File: src/rtl/screen_pkg.sv
// Shared definitions for the text-mode screen memory controller:
// screen geometry, address/character widths and the controller state type.
package screen_pkg;

    localparam int COLS   = 40;
    localparam int ROWS   = 30;
    localparam int NCHARS = COLS * ROWS;
    localparam int ADDR_W = 11;
    localparam int CHAR_W = 2;

    typedef enum logic [1:0] {
        IDLE  = 2'd0,
        WRITE = 2'd1,
        CLEAR = 2'd2
    } state_t;

endpackage

File: src/rtl/screen_mem_ctrl.sv
// Arbiter for a single-port screen memory shared by the display refresh
// (highest priority, read-only), a handshaked character writer and a
// full-screen fill engine. The memory itself sits outside this block and
// returns read data combinationally for the address presented.
module screen_mem_ctrl #(
    parameter int NCHARS = screen_pkg::NCHARS,
    parameter int ADDR_W = screen_pkg::ADDR_W,
    parameter int CHAR_W = screen_pkg::CHAR_W
) (
    input  logic              clk,
    input  logic              reset_n,
    input  logic              disp_en,
    input  logic [ADDR_W-1:0] disp_addr,
    output logic [CHAR_W-1:0] disp_char,
    input  logic              wr_req,
    input  logic [ADDR_W-1:0] wr_addr,
    input  logic [CHAR_W-1:0] wr_data,
    output logic              wr_ack,
    input  logic              clr_req,
    input  logic [CHAR_W-1:0] clr_data,
    output logic              busy,
    output logic [ADDR_W-1:0] mem_addr,
    output logic              mem_we,
    output logic [CHAR_W-1:0] mem_wdata,
    input  logic [CHAR_W-1:0] mem_rdata
);
    import screen_pkg::*;

    localparam logic [ADDR_W-1:0] LAST_ADDR = ADDR_W'(NCHARS - 1);
    localparam logic [ADDR_W:0]   DEPTH     = (ADDR_W + 1)'(NCHARS);

    state_t            state;
    state_t            state_nxt;
    logic [ADDR_W-1:0] cnt;
    logic [ADDR_W-1:0] cnt_nxt;
    logic [CHAR_W-1:0] clr_code;
    logic              wr_in_range;

    // Writes outside the visible screen are acknowledged but never reach memory.
    assign wr_in_range = ({1'b0, wr_addr} < DEPTH);

    assign busy = (state == CLEAR);

    // Controller state and fill counter.
    always_ff @(posedge clk or negedge reset_n) begin
        if (!reset_n) begin
            state <= IDLE;
            cnt   <= '0;
        end else begin
            state <= state_nxt;
            cnt   <= cnt_nxt;
        end
    end

    // Capture the fill code when a clear is accepted; it is pure data.
    always_ff @(posedge clk) begin
        if (state == IDLE && clr_req) begin
            clr_code <= clr_data;
        end
    end

    // Display character register: one cycle behind the address, zero when blanked.
    always_ff @(posedge clk or negedge reset_n) begin
        if (!reset_n) begin
            disp_char <= '0;
        end else begin
            disp_char <= disp_en ? mem_rdata : '0;
        end
    end

    // Next-state and memory port control; the display steals the port in any state.
    always_comb begin
        state_nxt = state;
        cnt_nxt   = cnt;
        mem_addr  = '0;
        mem_we    = 1'b0;
        mem_wdata = '0;
        wr_ack    = 1'b0;

        case (state)
            IDLE: begin
                // A clear beats a simultaneous write; the writer keeps its request up.
                if (clr_req) begin
                    state_nxt = CLEAR;
                    cnt_nxt   = '0;
                end else if (wr_req) begin
                    state_nxt = WRITE;
                end
            end
            WRITE: begin
                if (!disp_en) begin
                    mem_addr  = wr_addr;
                    mem_wdata = wr_data;
                    mem_we    = wr_in_range;
                    wr_ack    = 1'b1;
                    state_nxt = IDLE;
                end
            end
            CLEAR: begin
                if (!disp_en) begin
                    mem_addr  = cnt;
                    mem_wdata = clr_code;
                    mem_we    = 1'b1;
                    // Stop on the last cell rather than wrapping the counter.
                    if (cnt == LAST_ADDR) begin
                        state_nxt = IDLE;
                    end else begin
                        cnt_nxt = cnt + 1'b1;
                    end
                end
            end
            default: begin
                state_nxt = IDLE;
            end
        endcase

        if (disp_en) begin
            mem_addr  = disp_addr;
            mem_we    = 1'b0;
            mem_wdata = '0;
        end

        // Reset must silence the memory port at once, not at the next edge.
        if (!reset_n) begin
            mem_addr  = '0;
            mem_we    = 1'b0;
            mem_wdata = '0;
            wr_ack    = 1'b0;
        end
    end

endmodule

File: config.mk
export PLATFORM = asap7
export DESIGN_NAME = screen_mem_ctrl
export DESIGN_NICKNAME = d
export VERILOG_FILES = /design/src/rtl/screen_pkg.sv /design/src/rtl/screen_mem_ctrl.sv
export SDC_FILE = /design/constraint.sdc
export NUM_CORES = 1
export LEC_CHECK = 0
export ABC_CLOCK_PERIOD_IN_PS = 210
export BUFFER_PORTS_ARGS = -buffer_cell BUFx2_ASAP7_75t_R
export CORE_MARGIN = 1
export CORE_UTILIZATION = 51
export CORNER = BC
export DETAILED_ROUTE_END_ITERATION = 12
export PLACE_DENSITY = 0.87
export SLEW_MARGIN = 20
export SYNTH_ARGS = -nofsm -noshare
export SYNTH_HDL_FRONTEND = slang
export SYNTH_SLANG_ARGS = --single-unit
File: constraint.sdc
# times in ps, capacitances in fF
create_clock -name clk -period 210 [get_ports clk]
set_input_delay 10.5 -clock clk [delete_from_list [all_inputs] [get_ports clk]]
set_output_delay 10.5 -clock clk [all_outputs]
set_load 2 [all_outputs]
==> summary.md, run 1 <==
The flow ran to the end, and the final reports show no timing, DRC or antenna violations. By count the netlist is led by INVx1_ASAP7_75t_R, AO21x1_ASAP7_75t_R, DFFASRHQNx1_ASAP7_75t_R, OA211x2_ASAP7_75t_R, AND2x2_ASAP7_75t_R. The number of design-rule violations left by the first detailed-router iteration is 44, and the count of yosys warnings during synthesis is 1. After synthesis, the share of flip-flops with an asynchronous set or reset is 88.24%.

Sorting the synthesized cells by area gives the leading types as DFFASRHQNx1_ASAP7_75t_R, OA211x2_ASAP7_75t_R, AO221x1_ASAP7_75t_R. Area share of xor/xnor cells in the synthesized design: 0%. The area of the core region is 33.37 um2. The clock transition time at the flip-flop clock pins of the worst setup and hold paths is 21 ps, and the ratio of total power to cell area is 13,760 nW/um2. Kind of path behind the tightest hold check: in2reg. The total grt overflow was 0; the count of boundary I/O pins was 51. The worst hold path passes through 3 cells. The synthesized netlist occupies a cell area of 17.89 um2. After synthesis, the largest area contributor takes up 31.78% of total cell area.

The largest clock skew in the final design came out at 2.857 ps. CTS placed an instance of BUFx2_ASAP7_75t_R at the clock tree root. The via density per instance was 6.814; the upper clock frequency limit was 4.845 GHz. Prior to clock tree synthesis, the placed netlist has a worst setup slack of 18.35 ps. In the final design database the tool counted 255 nets. The final critical-path share of the clock period is 98.29%, and the simple-gate share of the synthesized area is 22.49%. For this run, design rule violations remaining after detail routing come to 0. The global-route usage over all layers came out at 8.954%. For the count of endpoints failing hold in the final timing report, the log shows 0.

The area fraction in compound gates after synthesis is 33.74%, and the clock latency of the later-clocked register in the worst-skew pair is 33 ps. At the pin with the least slew margin, the transition time is 65.15 ps. Final hold analysis gives a worst-case slack of 9.038 ps. At the worst endpoint, the arrival time is 196 ps.

Setup repair after global routing left no endpoint under its margin. The tools report the total via count in the routed design as 1,792. The antenna diode count is 0. Max-cap violations in this run came to 0. Measured against its own limit, the worst slew margin works out to 79.64%. The fill cell total of the finished layout is 172. The maximum buffer depth of the clock tree came out at 2. Power comes to 0.0003388 W. For the worst path setup slack after routing, the log shows 3.582 ps. Summed over all nets, the half-perimeter wirelength after detailed placement is 343.2 um.

The post-route netlist has 51.13% of its cells at a drive strength greater than 1. The run gives 13.14 nW as the leakage power. Kind of critical path: reg2out.

For this design, the sink count on the clock tree is 17. The detailed-route wire length per cell was 1.760 um; the worst endpoint required time was 200 ps. Wires add up to 463 um. The number of standard-cell rows in the floorplan is 21, and the time the final worst path needs with I/O delays and setup is 206.4 ps. TritonCTS created 3 clock buffers. The level count of the clock H-tree is 1, and the area added between synthesis and finish is 37.65%. The longest individual stage delay on the worst path works out to 49 ps.

The cell taking the most area after synthesis is DFFASRHQNx1_ASAP7_75t_R. The synthesized netlist devotes 0% of its cell area to adder and majority cells. Number of global-route vias before repair: 1,662.

TritonCTS built the clock tree. After synthesis, the largest family of logic cells by area is compound AO/OA/AOI/OAI gates. The slowest stage of the critical path belongs to the cell DFFASRHQNx1_ASAP7_75t_R. The congestion estimate from routability-driven global placement came to 0.5011. The run gives 53.60% as the starting utilization of the core area.

Walking the worst path, the cells encountered are INVx1 > AND2x4 > AO221x1 > OA211x2 > BUFx2. The floorplan die area was 62.76 um2; the final core utilization was 73.79%. For the worst flop-to-flop path, the logic depth is 5.

Input and output buffers added on the ports amount to 50. The cell count after synthesis came out at 143. Remaining antenna violation count: 0. The run gives 4 as the detailed-router iteration count before antenna repair.

The share of synthesized area occupied by flip-flops and latches is 35.04%, and the final setup violation count is 0. The startpoint kind of the worst setup timing path is a flop. STA classifies the critical path endpoint as a primary output.

The first global-routing pass estimated 721 um of wire. In this run the worst path has a maximum fanout of 21. Across the VDD grid, the largest voltage drop is 11.88 mV. The die is 7.922 um wide.

Each instance of the synthesized netlist takes up on average 0.1251 um2. The floorplan step set the die height to 7.922 um. For the distinct cell type count of the synthesized netlist, the log shows 26. The logs give 22 for the pin count of the biggest net entering global routing and 0 for the max-slew violation count. Among all cell types in the netlist, the one instantiated most often is INVx1_ASAP7_75t_R. In the final timing run, aggregate negative setup slack is 0 ps. Among all flip-flop cells after synthesis, the most frequent one is DFFASRHQNx1_ASAP7_75t_R.

The count of state elements after synthesis came out at 17.
==> repair_timing <==
item,4_1_cts,5_1_grt
hold endpoints to repair,18,2
resized for setup,1,1
hold buffers,7,2
setup endpoints to repair,13,6
setup buffers,4,0
==> layout by cell type, fill, tap and decap left out, types with 2 or more instances in the layout <==
| cell type | Yosys | routed |
|---|---|---|
| OR3x1_ASAP7_75t_R | 2 | 2 |
| BUFx2_ASAP7_75t_R | 7 | 63 |
| AO22x1_ASAP7_75t_R | 2 | 2 |
| AO221x1_ASAP7_75t_R | 11 | 11 |
| AO32x1_ASAP7_75t_R | 3 | 3 |
| INVx1_ASAP7_75t_R | 23 | 23 |
| OA21x2_ASAP7_75t_R | 3 | 3 |
| DFFHQNx1_ASAP7_75t_R | 2 | 2 |
| OA211x2_ASAP7_75t_R | 15 | 15 |
| AND4x1_ASAP7_75t_R | 2 | 2 |
| TIEHIx1_ASAP7_75t_R | 1 | 15 |
| AND2x4_ASAP7_75t_R | 0 | 2 |
| DFFASRHQNx1_ASAP7_75t_R | 15 | 15 |
| OR5x1_ASAP7_75t_R | 3 | 3 |
| OR2x2_ASAP7_75t_R | 4 | 4 |
| AND2x2_ASAP7_75t_R | 12 | 10 |
| AO21x1_ASAP7_75t_R | 17 | 17 |
| NAND2x1_ASAP7_75t_R | 4 | 4 |
| AND3x1_ASAP7_75t_R | 6 | 6 |
| OR4x2_ASAP7_75t_R | 4 | 4 |
| BUFx3_ASAP7_75t_R | 0 | 8 |
==> through the flow <==
stage	area, um2	instances
2_1_floorplan	18.50	157
3_3_place_gp	23.21	246
3_5_place_dp	23.21	246
4_1_cts	24.42	261
5_1_grt	24.63	263
6_report	24.63	263
==> kinds of logic after synthesis <==
group | Yosys count
AOI/OAI and AO/OA | 53
buffers and inverters | 30
DFF | 17
other | 1
and+or+nand+nor | 42
==> path summary, 6_finish.rpt <==
path / startpoint / endpoint / slack [ps]
min in group asynchronous: reset_n / cnt[5] / 16
setup / recovery: state[1] / mem_addr[9] / 4
hold reg to reg: clr_code[0] / clr_code[0] / 45
setup reg to reg: cnt[5] / cnt[2] / 12
max in group asynchronous: reset_n / cnt[0] / 181
hold / removal: clr_req / state[1] / 9
==> sequential cells by signal, indices dropped and copies added (netlist names) <==
signal,count
cnt,11
disp_char,2
clr_code,2
state,2
==> final cells by class <==
type | instances | area, um2 | area share [%]
Tap cell | 42 | 1.225 | 4.973
Tie cell | 15 | 0.6561 | 2.664
Timing Repair Buffer | 67 | 5.001 | 20.31
Inverter | 23 | 1.006 | 4.085
Sequential cell | 17 | 6.269 | 25.46
Clock buffer | 4 | 0.2916 | 1.184
Multi-Input combinational cell | 95 | 10.18 | 41.33
==> worst max-delay path, delay by kind of cell, from the launching register on <==
kind,cells,cell delay (ps)
AO/OA/AOI/OAI,2,52
flip-flops,1,49
AND/OR/NAND/NOR,1,25
buffers and inverters,2,33
==> per-layer routing <==
| metal | vias to the layer above | track usage (%) | part of all wire [%] | routed length (um) |
|---|---|---|---|---|
| M5 | 0 | 1.786 | 2.6 | 12 |
| M2 | 926 | 19.27 | 33 | 152 |
| M7 | - | 0 | 0 | 0 |
| M4 | 24 | 3.375 | 16 | 72 |
| M6 | 0 | 0 | 0 | 0 |
| M3 | 169 | 19.08 | 49 | 225 |
| M1 | 673 | - | - | - |
==> where the power goes <==
part	internal (W)	switching (W)	total (W)
clock network	0.0000255	0.0000397	0.0000651
logic	0.0000806	0.0000623	0.000143
registers	0.000117	0.0000138	0.000131
total	0.000223	0.000116	0.000339
Power figures use the tool's default switching activity.
==> run 2, diff against run 1 <==
--- a/config.mk
+++ b/config.mk
@@ -7,11 +7,14 @@
 export LEC_CHECK = 0
 export ABC_CLOCK_PERIOD_IN_PS = 210
 export BUFFER_PORTS_ARGS = -buffer_cell BUFx2_ASAP7_75t_R
+export CELL_PAD_IN_SITES_DETAIL_PLACEMENT = 1
+export CELL_PAD_IN_SITES_GLOBAL_PLACEMENT = 2
 export CORE_MARGIN = 1
-export CORE_UTILIZATION = 51
+export CORE_UTILIZATION = 30
 export CORNER = BC
 export DETAILED_ROUTE_END_ITERATION = 12
-export PLACE_DENSITY = 0.87
+export PLACE_DENSITY = 0.85
+export SKIP_CTS_REPAIR_TIMING = 1
 export SLEW_MARGIN = 20
 export SYNTH_ARGS = -nofsm -noshare
 export SYNTH_HDL_FRONTEND = slang
==> run 2 against run 1 <==
Compared with the run above: register-to-register slack gained 2 ps; sequential share of layout area shrank 0.93 points; combinational power is essentially flat; core utilization shrank 30 points; clock-buffer cell count is the same; maximum frequency grew 1.0%; sequential power is essentially flat; critical endpoint is now mem_addr[7]; worst hold slack lost 4.1 ps.
==> summary.md, run 2 (same netlist as run 1, synthesis figures left out) <==
The clock latency of the later-clocked register in the worst-skew pair came out at 34 ps (about the same). The headroom to the max-slew limit is 79.24% (-0.40 points), and the flip-flop count of the largest register, all copies and words added is 11 (unchanged). The run gives 4.894 GHz (+1.0%) as the upper clock frequency limit. The logs give 0.0001172 W (+1.2%) for the switching power of the nets and 30 (-32%) for the number of design-rule violations left by the first detailed-router iteration.

The number of buffers and inverters on the critical path is 2 (unchanged). The run gives 409.5 um (+19%) as the estimated wirelength of the detail-placed design. The run gives 22 (unchanged) as the pin count of the biggest net entering global routing. The tools report the total via count in the routed design as 1,815 (+1.3%). The peak ir drop on the vdd network came out at 2.628 mV (-78%).

The detailed-router iteration count before antenna repair is 2 (-2), and the share of cells above drive strength 1 is 52.23% (+1.1 points). The library cells used most frequently in the layout, excluding fill and tap cells, are BUFx2_ASAP7_75t_R, INVx1_ASAP7_75t_R, AO21x1_ASAP7_75t_R. The run gives 0.0003677 W (+8.5%) as the final total power.

The run gives 5.684 ps (+2.101 ps) as the worst path setup slack after routing. TritonCTS built the clock tree. The run gives 0 (unchanged) as the number of remaining DRC errors. The run gives 13.78 nW (+4.9%) as the leakage power. The flow ran to the end, and the final reports show no timing, DRC or antenna violations. The critical path goes through BUFx3 > AND2x6 > AO221x1 > OA211x2 > BUFx2. The floorplan die area is 94.52 um2 (+51%). The number of standard-cell rows in the floorplan was 28 (+33%).

The transition at the pin with the smallest max-transition slack was 66.43 ps (+1.275 ps). The logs give 25.56 um2 (+3.8%) for the post-route standard cell area excluding fillers and 25.2% (+6.0 points) for the clock power share. The clock transition time at the flip-flop clock pins of the worst setup and hold paths was 22 ps (about the same). The vertical extent of the die was 9.722 um (+23%); the ratio of total power to cell area was 14,380 nW/um2 (+4.6%).

The most common library cell in the layout ignoring fill and taps was BUFx2_ASAP7_75t_R. The detailed-route wire length per cell works out to 1.886 um (+7.1%). Final total negative setup slack: 0 ps (unchanged). The run gives 51 um (-29%) as the total M4 wirelength after detailed routing. The worst setup path is launched from a flop. The count of boundary I/O pins is 51 (unchanged), and the remaining antenna violation count is 0 (unchanged).

The combinational cell fraction of total power is 39.4% (-2.8 points). The clock buffer count from CTS is 3 (unchanged). Top layer used by detailed routing: M5. The global-route usage over all layers is 6.572% (-2.4 points). Area added between synthesis and finish: 42.87%.

The number of global-route vias before repair is 1,599 (-3.8%), and the area of placed instances is 23.88 um2 (+2.9%). The fill cell total of the finished layout was 428 (+150%); the area of the core region was 57.97 um2 (+74%). Antenna diode count: 0 (unchanged). The final critical-path share of the clock period is 97.29% (-1.0 points), and the via density per instance is 6.482 (-4.9%).

The starting utilization of the core area is 30.86% (-23 points), and the number of nets in the layout is 258 (+1.2%). The wire length on M2 was 222 um (+46%); the number of maximum-capacitance constraint violations was 0 (unchanged). The die width is 9.722 um (+23%), and the placement-stage worst setup slack is 17.68 ps (-0.6642 ps). Wire length of the first global-routing pass: 815 um (+13%).

The min-delay analysis places its worst path in the category in2async. In this run the clock root is driven by a BUFx2_ASAP7_75t_R. The longest individual stage delay on the worst path came out at 49 ps (about the same). Type of element capturing the critical path: a primary output. The tools report the count of clock tree sinks as 17 (unchanged). The final instance count without filler cells is 280 (+6.5%). Portion of total power attributed to sequential cells: 35.4% (-3.2 points). The kind of critical path was reg2out. The logs give 263 (+6.9%) for the count of placed standard cells including taps and 194 ps (-2 ps) for the arrival time reported for the critical path endpoint.

The wire length on M3 came out at 240 um (+6.7%). The top fanout value on the critical path is 11 (-48%), and the number of port buffers is 50 (unchanged). Among all stages on the critical path, the largest delay is contributed by DFFASRHQNx1_ASAP7_75t_R. Level count of the clock H-tree: 1 (unchanged). The cell-internal power was 0.0002505 W (+12%); the time the final worst path needs with I/O delays and setup was 204.3 ps (-2.101 ps). The cell family contributing the most delay on the critical path is flip-flops. The total detailed-routing wirelength is 528 um (+14%). For the worst endpoint required time, the log shows 200 ps (about the same).

The tools report the count of endpoints failing hold in the final timing report as 0 (unchanged). The final weighted congestion in routability-driven placement was 0.5497 (+9.7%); the largest clock skew in the final design was 3.304 ps (+0.4476 ps). The run gives 14 ps (+2 ps) as the setup slack of the worst register-to-register path. The register bank with the most flops was cnt. The max-slew violation count is 0 (unchanged).

The maximum buffer depth of the clock tree was 2 (unchanged). The final setup violation count is 0 (unchanged). The switching share of power was 31.87% (-2.3 points); the total grt overflow was 0 (unchanged).
## run 2: changes by cell type in the layout (fill, tap and decap cells not counted), sizes merged
cell / before / now
BUF: 71 / 73
AND2: 12 / 13
## run 2: stage by stage
| step | hold WS (ps) | utilization, % |
|---|---|---|
| finish | 4.941 | 44.09 |
| global route | 6.257 | 44.09 |
| CTS | -24.36 | 41.98 |
| detailed placement | 15.22 | 41.20 |
| global placement | 15.25 | 41.20 |
| floorplan | -6.404 | - |
## run 2: layer usage
layer  GRT usage (%)  vias up
M7                 0        -
M6                 0        0
M5             1.759        0
M4             1.771       17
M3             12.39      101
M2             15.99     1017
M1                 -      680
## run 2: power groups by stage
stage / Sequential, W / Clock (W) / Combinational, W
3_3_place_gp: 0.000133 / 0 / 0.000141
5_1_grt: 0.000131 / 0.0000970 / 0.000152
2_1_floorplan: 0.000136 / 0 / 0.0000921
3_5_place_dp: 0.000133 / 0 / 0.000142
4_1_cts: 0.000130 / 0.0000935 / 0.000142
6_report: 0.000130 / 0.0000926 / 0.000145
## run 2: layout make-up
cell class	count	area, um2	area share (%)
Multi-Input combinational cell	96	10.35	40.50
Sequential cell	17	6.269	24.53
Timing Repair Buffer	69	5.176	20.25
Tap cell	56	1.633	6.389
Inverter	23	1.021	3.993
Tie cell	15	0.6561	2.567
Clock buffer	4	0.4520	1.768
## run 2: tightest hold or removal path: stages
cell and delay (ps):
BUFx2_ASAP7_75t_R 10, BUFx2_ASAP7_75t_R 21, BUFx2_ASAP7_75t_R 19
## run 2: worst paths after layout
check                             from           end  cells past startpoint
setup / recovery              state[0]   mem_addr[7]                      5
hold / removal                 reset_n  disp_char[1]                      3
setup reg to reg                cnt[2]        cnt[2]                      5
hold reg to reg            clr_code[1]   clr_code[1]                      2
max in group asynchronous      reset_n      state[0]                      3
min in group clk               clr_req      state[1]                      3
==> run 3, diff against run 2 <==
--- a/config.mk
+++ b/config.mk
@@ -5,15 +5,17 @@
 export SDC_FILE = /design/constraint.sdc
 export NUM_CORES = 1
 export LEC_CHECK = 0
+export ABC_AREA = 1
 export ABC_CLOCK_PERIOD_IN_PS = 210
 export BUFFER_PORTS_ARGS = -buffer_cell BUFx2_ASAP7_75t_R
 export CELL_PAD_IN_SITES_DETAIL_PLACEMENT = 1
 export CELL_PAD_IN_SITES_GLOBAL_PLACEMENT = 2
 export CORE_MARGIN = 1
-export CORE_UTILIZATION = 30
+export CORE_UTILIZATION = 32
 export CORNER = BC
+export CTS_CLUSTER_DIAMETER = 15
 export DETAILED_ROUTE_END_ITERATION = 12
-export PLACE_DENSITY = 0.85
+export PLACE_DENSITY = 0.86
 export SKIP_CTS_REPAIR_TIMING = 1
 export SLEW_MARGIN = 20
 export SYNTH_ARGS = -nofsm -noshare
==> run 3 against run 2 <==
Compared with the run above: worst hold slack improved by 1.5 ps; first-iteration DRC count shrank 57%; sequential power up 12%; clock power shrank 30%; clock skew is 0.43 ps higher; final cell count increased by 15%; critical path type unchanged.
==> summary.md, run 3 <==
Portion of total power attributed to sequential cells: 25.7% (-9.7 points). The logs give 29.39 um2 (+15%) for the post-route standard cell area excluding fillers and 0 (unchanged) for the count of endpoints failing hold in the final timing report. The startpoint of the lowest-slack register-to-register path is cnt[1]. Count of clock tree sinks: 17 (unchanged). For the pin count of the biggest net entering global routing, the log shows 17 (-23%). The floorplan die area was 104.7 um2 (+11%); the arrival time reported for the critical path endpoint was 193 ps (about the same).

The run gives 84.28% (+5.0 points) as the headroom to the max-slew limit. Cell taking the most area after synthesis: DFFASRHQNx1_ASAP7_75t_R. The transition at the pin with the smallest max-transition slack came out at 50.31 ps (-16.11 ps). The number of port buffers is 50 (unchanged), and the die width is 10.23 um (+5.2%). The max-slew violation count was 0 (unchanged). Yosys attributes the largest share of cell area to DFFASRHQNx1_ASAP7_75t_R, OA21x2_ASAP7_75t_R, NAND2x1_ASAP7_75t_R. The switching share of power was 47.32% (+15 points). The cell-internal power came out at 0.0002991 W (+19%). For the global-route usage over all layers, the log shows 5.894% (-0.68 points). The distinct cell type count of the synthesized netlist came out at 27 (+3.8%). The tools report the remaining antenna violation count as 0 (unchanged). In this run the worst hold path is classified as in2reg.

The tools report the type of element capturing the critical path as a primary output. The tools report the detailed-router iteration count before antenna repair as 4 (+2). Share of cells above drive strength 1: 50.19% (-2.0 points). The root buffer cell chosen for the clock tree is BUFx2_ASAP7_75t_R. The worst setup path is launched from a flop. Most numerous cell in the Yosys netlist: OA21x2_ASAP7_75t_R. The logs give 51 (unchanged) for the count of boundary I/O pins and 295 (+14%) for the number of nets in the layout. The worst hold path begins at wr_req. In this run the worst setup path begins at state[1]. The async set or reset register ratio after synthesis was 88.24% (unchanged); the largest clock skew in the final design was 3.732 ps (+0.4282 ps).

The count of state elements after synthesis came out at 17 (unchanged). The setup path with the least slack is of type reg2out. The share of synthesized area occupied by flip-flops and latches is 28.92% (-6.1 points), and the count of yosys warnings during synthesis is 1 (unchanged).

From synthesis to final layout, the design area changed by 35.58%. Flip-flop count of the largest register, all copies and words added: 11 (unchanged). The maximum buffer depth of the clock tree was 2 (unchanged).

Setup repair after global routing left no endpoint under its margin. Area of placed instances: 27.60 um2 (+16%). The tools report the total detailed-routing wirelength as 501 um (-5.1%). The logs give 0 ps (unchanged) for the final total negative setup slack and 417.3 um (+1.9%) for the estimated wirelength of the detail-placed design. The tools report the clock latency of the later-clocked register in the worst-skew pair as 34 ps (about the same). The logs give 62.9% (+24 points) for the combinational cell fraction of total power and 0 (unchanged) for the total grt overflow.

The register bank with the most flops is cnt. The final critical-path share of the clock period came out at 96.99% (-0.30 points). The run gives 32.83% (+2.0 points) as the starting utilization of the core area. The time the final worst path needs with I/O delays and setup is 203.7 ps (-0.6388 ps), and the antenna diode count is 0 (unchanged). For the cell area after technology mapping, the log shows 21.68 um2 (+21%). Total via count in the routed design: 1,799 (-0.88%). The tools report the wire length of the first global-routing pass as 775 um (-4.9%).

The share of the synthesized area in the top cell type was 26.23% (-5.6 points); the vertical extent of the die was 10.23 um (+5.2%). The number of remaining DRC errors is 0 (unchanged). The number of maximum-capacitance constraint violations is 0 (unchanged).

Leaving out fill and tap cells, the most frequent cells in the layout are BUFx2_ASAP7_75t_R, OA21x2_ASAP7_75t_R, NAND2x1_ASAP7_75t_R. The detailed-route wire length per cell is 1.561 um (-17%), and the ratio of total power to cell area is 19,320 nW/um2 (+34%). The run gives 3.284 mV (+25%) as the peak ir drop on the vdd network.

The via density per instance is 5.604 (-14%). The logs give 30 (+7.1%) for the number of standard-cell rows in the floorplan and 0.5087 (-7.5%) for the final weighted congestion in routability-driven placement. The library cell used most frequently in the layout, excluding fill and tap cells, is BUFx2_ASAP7_75t_R.

For the clock buffer count from CTS, the log shows 3 (unchanged). The run gives 1 (unchanged) as the level count of the clock H-tree. The most common flop cell mapped by yosys is DFFASRHQNx1_ASAP7_75t_R.

The mean instance size in the synthesized netlist came out at 0.1232 um2 (-1.5%). The tools report the upper clock frequency limit as 4.910 GHz (+0.31%). The run finished with clean final reports. TritonCTS built the clock tree.

The cell with the biggest individual delay on the critical path is DFFASRHQNx1_ASAP7_75t_R. For the final setup violation count, the log shows 0 (unchanged). The clock transition time at the flip-flop clock pins of the worst setup and hold paths was 23 ps (about the same); the area of the core region was 66.05 um2 (+14%).

The longest individual stage delay on the worst path is 51 ps (about the same). Walking the worst path, the cells encountered are BUFx3 > NOR2x2 > BUFx3 > AO21x1 > AO21x1 > AND2x2 > BUFx2. The logs give 13 (-57%) for the number of design-rule violations left by the first detailed-router iteration and 200 ps (about the same) for the worst endpoint required time. The top fanout value on the critical path was 5 (-6). By count the netlist is led by OA21x2_ASAP7_75t_R, NAND2x1_ASAP7_75t_R, INVx1_ASAP7_75t_R, NOR2x1_ASAP7_75t_R, DFFASRHQNx1_ASAP7_75t_R. The switching power of the nets was 0.0002687 W (+130%).

The number of global-route vias before repair came out at 1,743 (+9.0%). The tools report the synthesized netlist cell count as 176 (+23%). The leakage power came out at 15.60 nW (+13%). For the clock power share, the log shows 11.4% (-14 points).
==> run 3: worst paths after layout <==
check	to	slack, ps	cells past startpoint
worst max-delay path	mem_addr[9]	6	7
worst min-delay path	state[0]	6	5
worst max register to register	cnt[3]	16	8
worst min register to register	state[1]	41	1
max in group asynchronous	cnt[4]	182	4
min in group asynchronous	cnt[5]	7	4
==> run 3: area by class of cell <==
cell class	instances	area (um2)
tie	15	0.6561
tap	60	1.750
fill	480	36.65
sequential	17	6.269
timing repair buffer	74	5.555
inverter	23	1.152
multi-input combinational	128	13.72
clock buffer	4	0.2916
==> run 3: cells by family after synthesis <==
logic type | Yosys count | synth area share [%]
xor+xnor | 3 | 2.219
compound gates | 60 | 30.53
buf+inv | 30 | 8.137
flops | 17 | 28.92
simple gates | 65 | 29.99
other cells | 1 | 0.2017
==> run 3: critical path, delay by kind of cell (launching register included) <==
family | cells | cell delay (ps)
compound gates | 2 | 30
flops | 1 | 51
buf+inv | 3 | 51
simple gates | 2 | 26
==> run 3: stage by stage <==
step	hold WS, ps	setup WS (ps)	util [%]	total power [W]	instances
CTS	-22.50	-9.636	42.23	0.0005299	303
floorplan	-6.404	30.38	-	0.0004130	190
global placement	15.01	23.05	41.79	0.0004631	299
finish	6.426	6.322	44.50	0.0005678	321
detailed placement	15.06	19.22	41.79	0.0004654	299
global route	7.690	0.4586	44.50	0.0005921	321
==> run 3: metal layers <==
layer  up-vias  wire [um]  global-route usage, %
M1         739          -                      -
M2         951        196                  13.13
M3          79        228                  11.65
M4          30         52                  2.003
M5           0         23                  1.918
M6           0          0                      0
M7           -          0                      0
==> run 3: power by group through the flow <==
stage                     logic [W]  clock network [W]  registers, W
after floorplan            0.000262                  0      0.000151
after global placement     0.000313                  0      0.000150
after detailed placement   0.000315                  0      0.000151
after CTS                  0.000316          0.0000667      0.000148
after global routing       0.000375          0.0000701      0.000147
final                      0.000357          0.0000649      0.000146
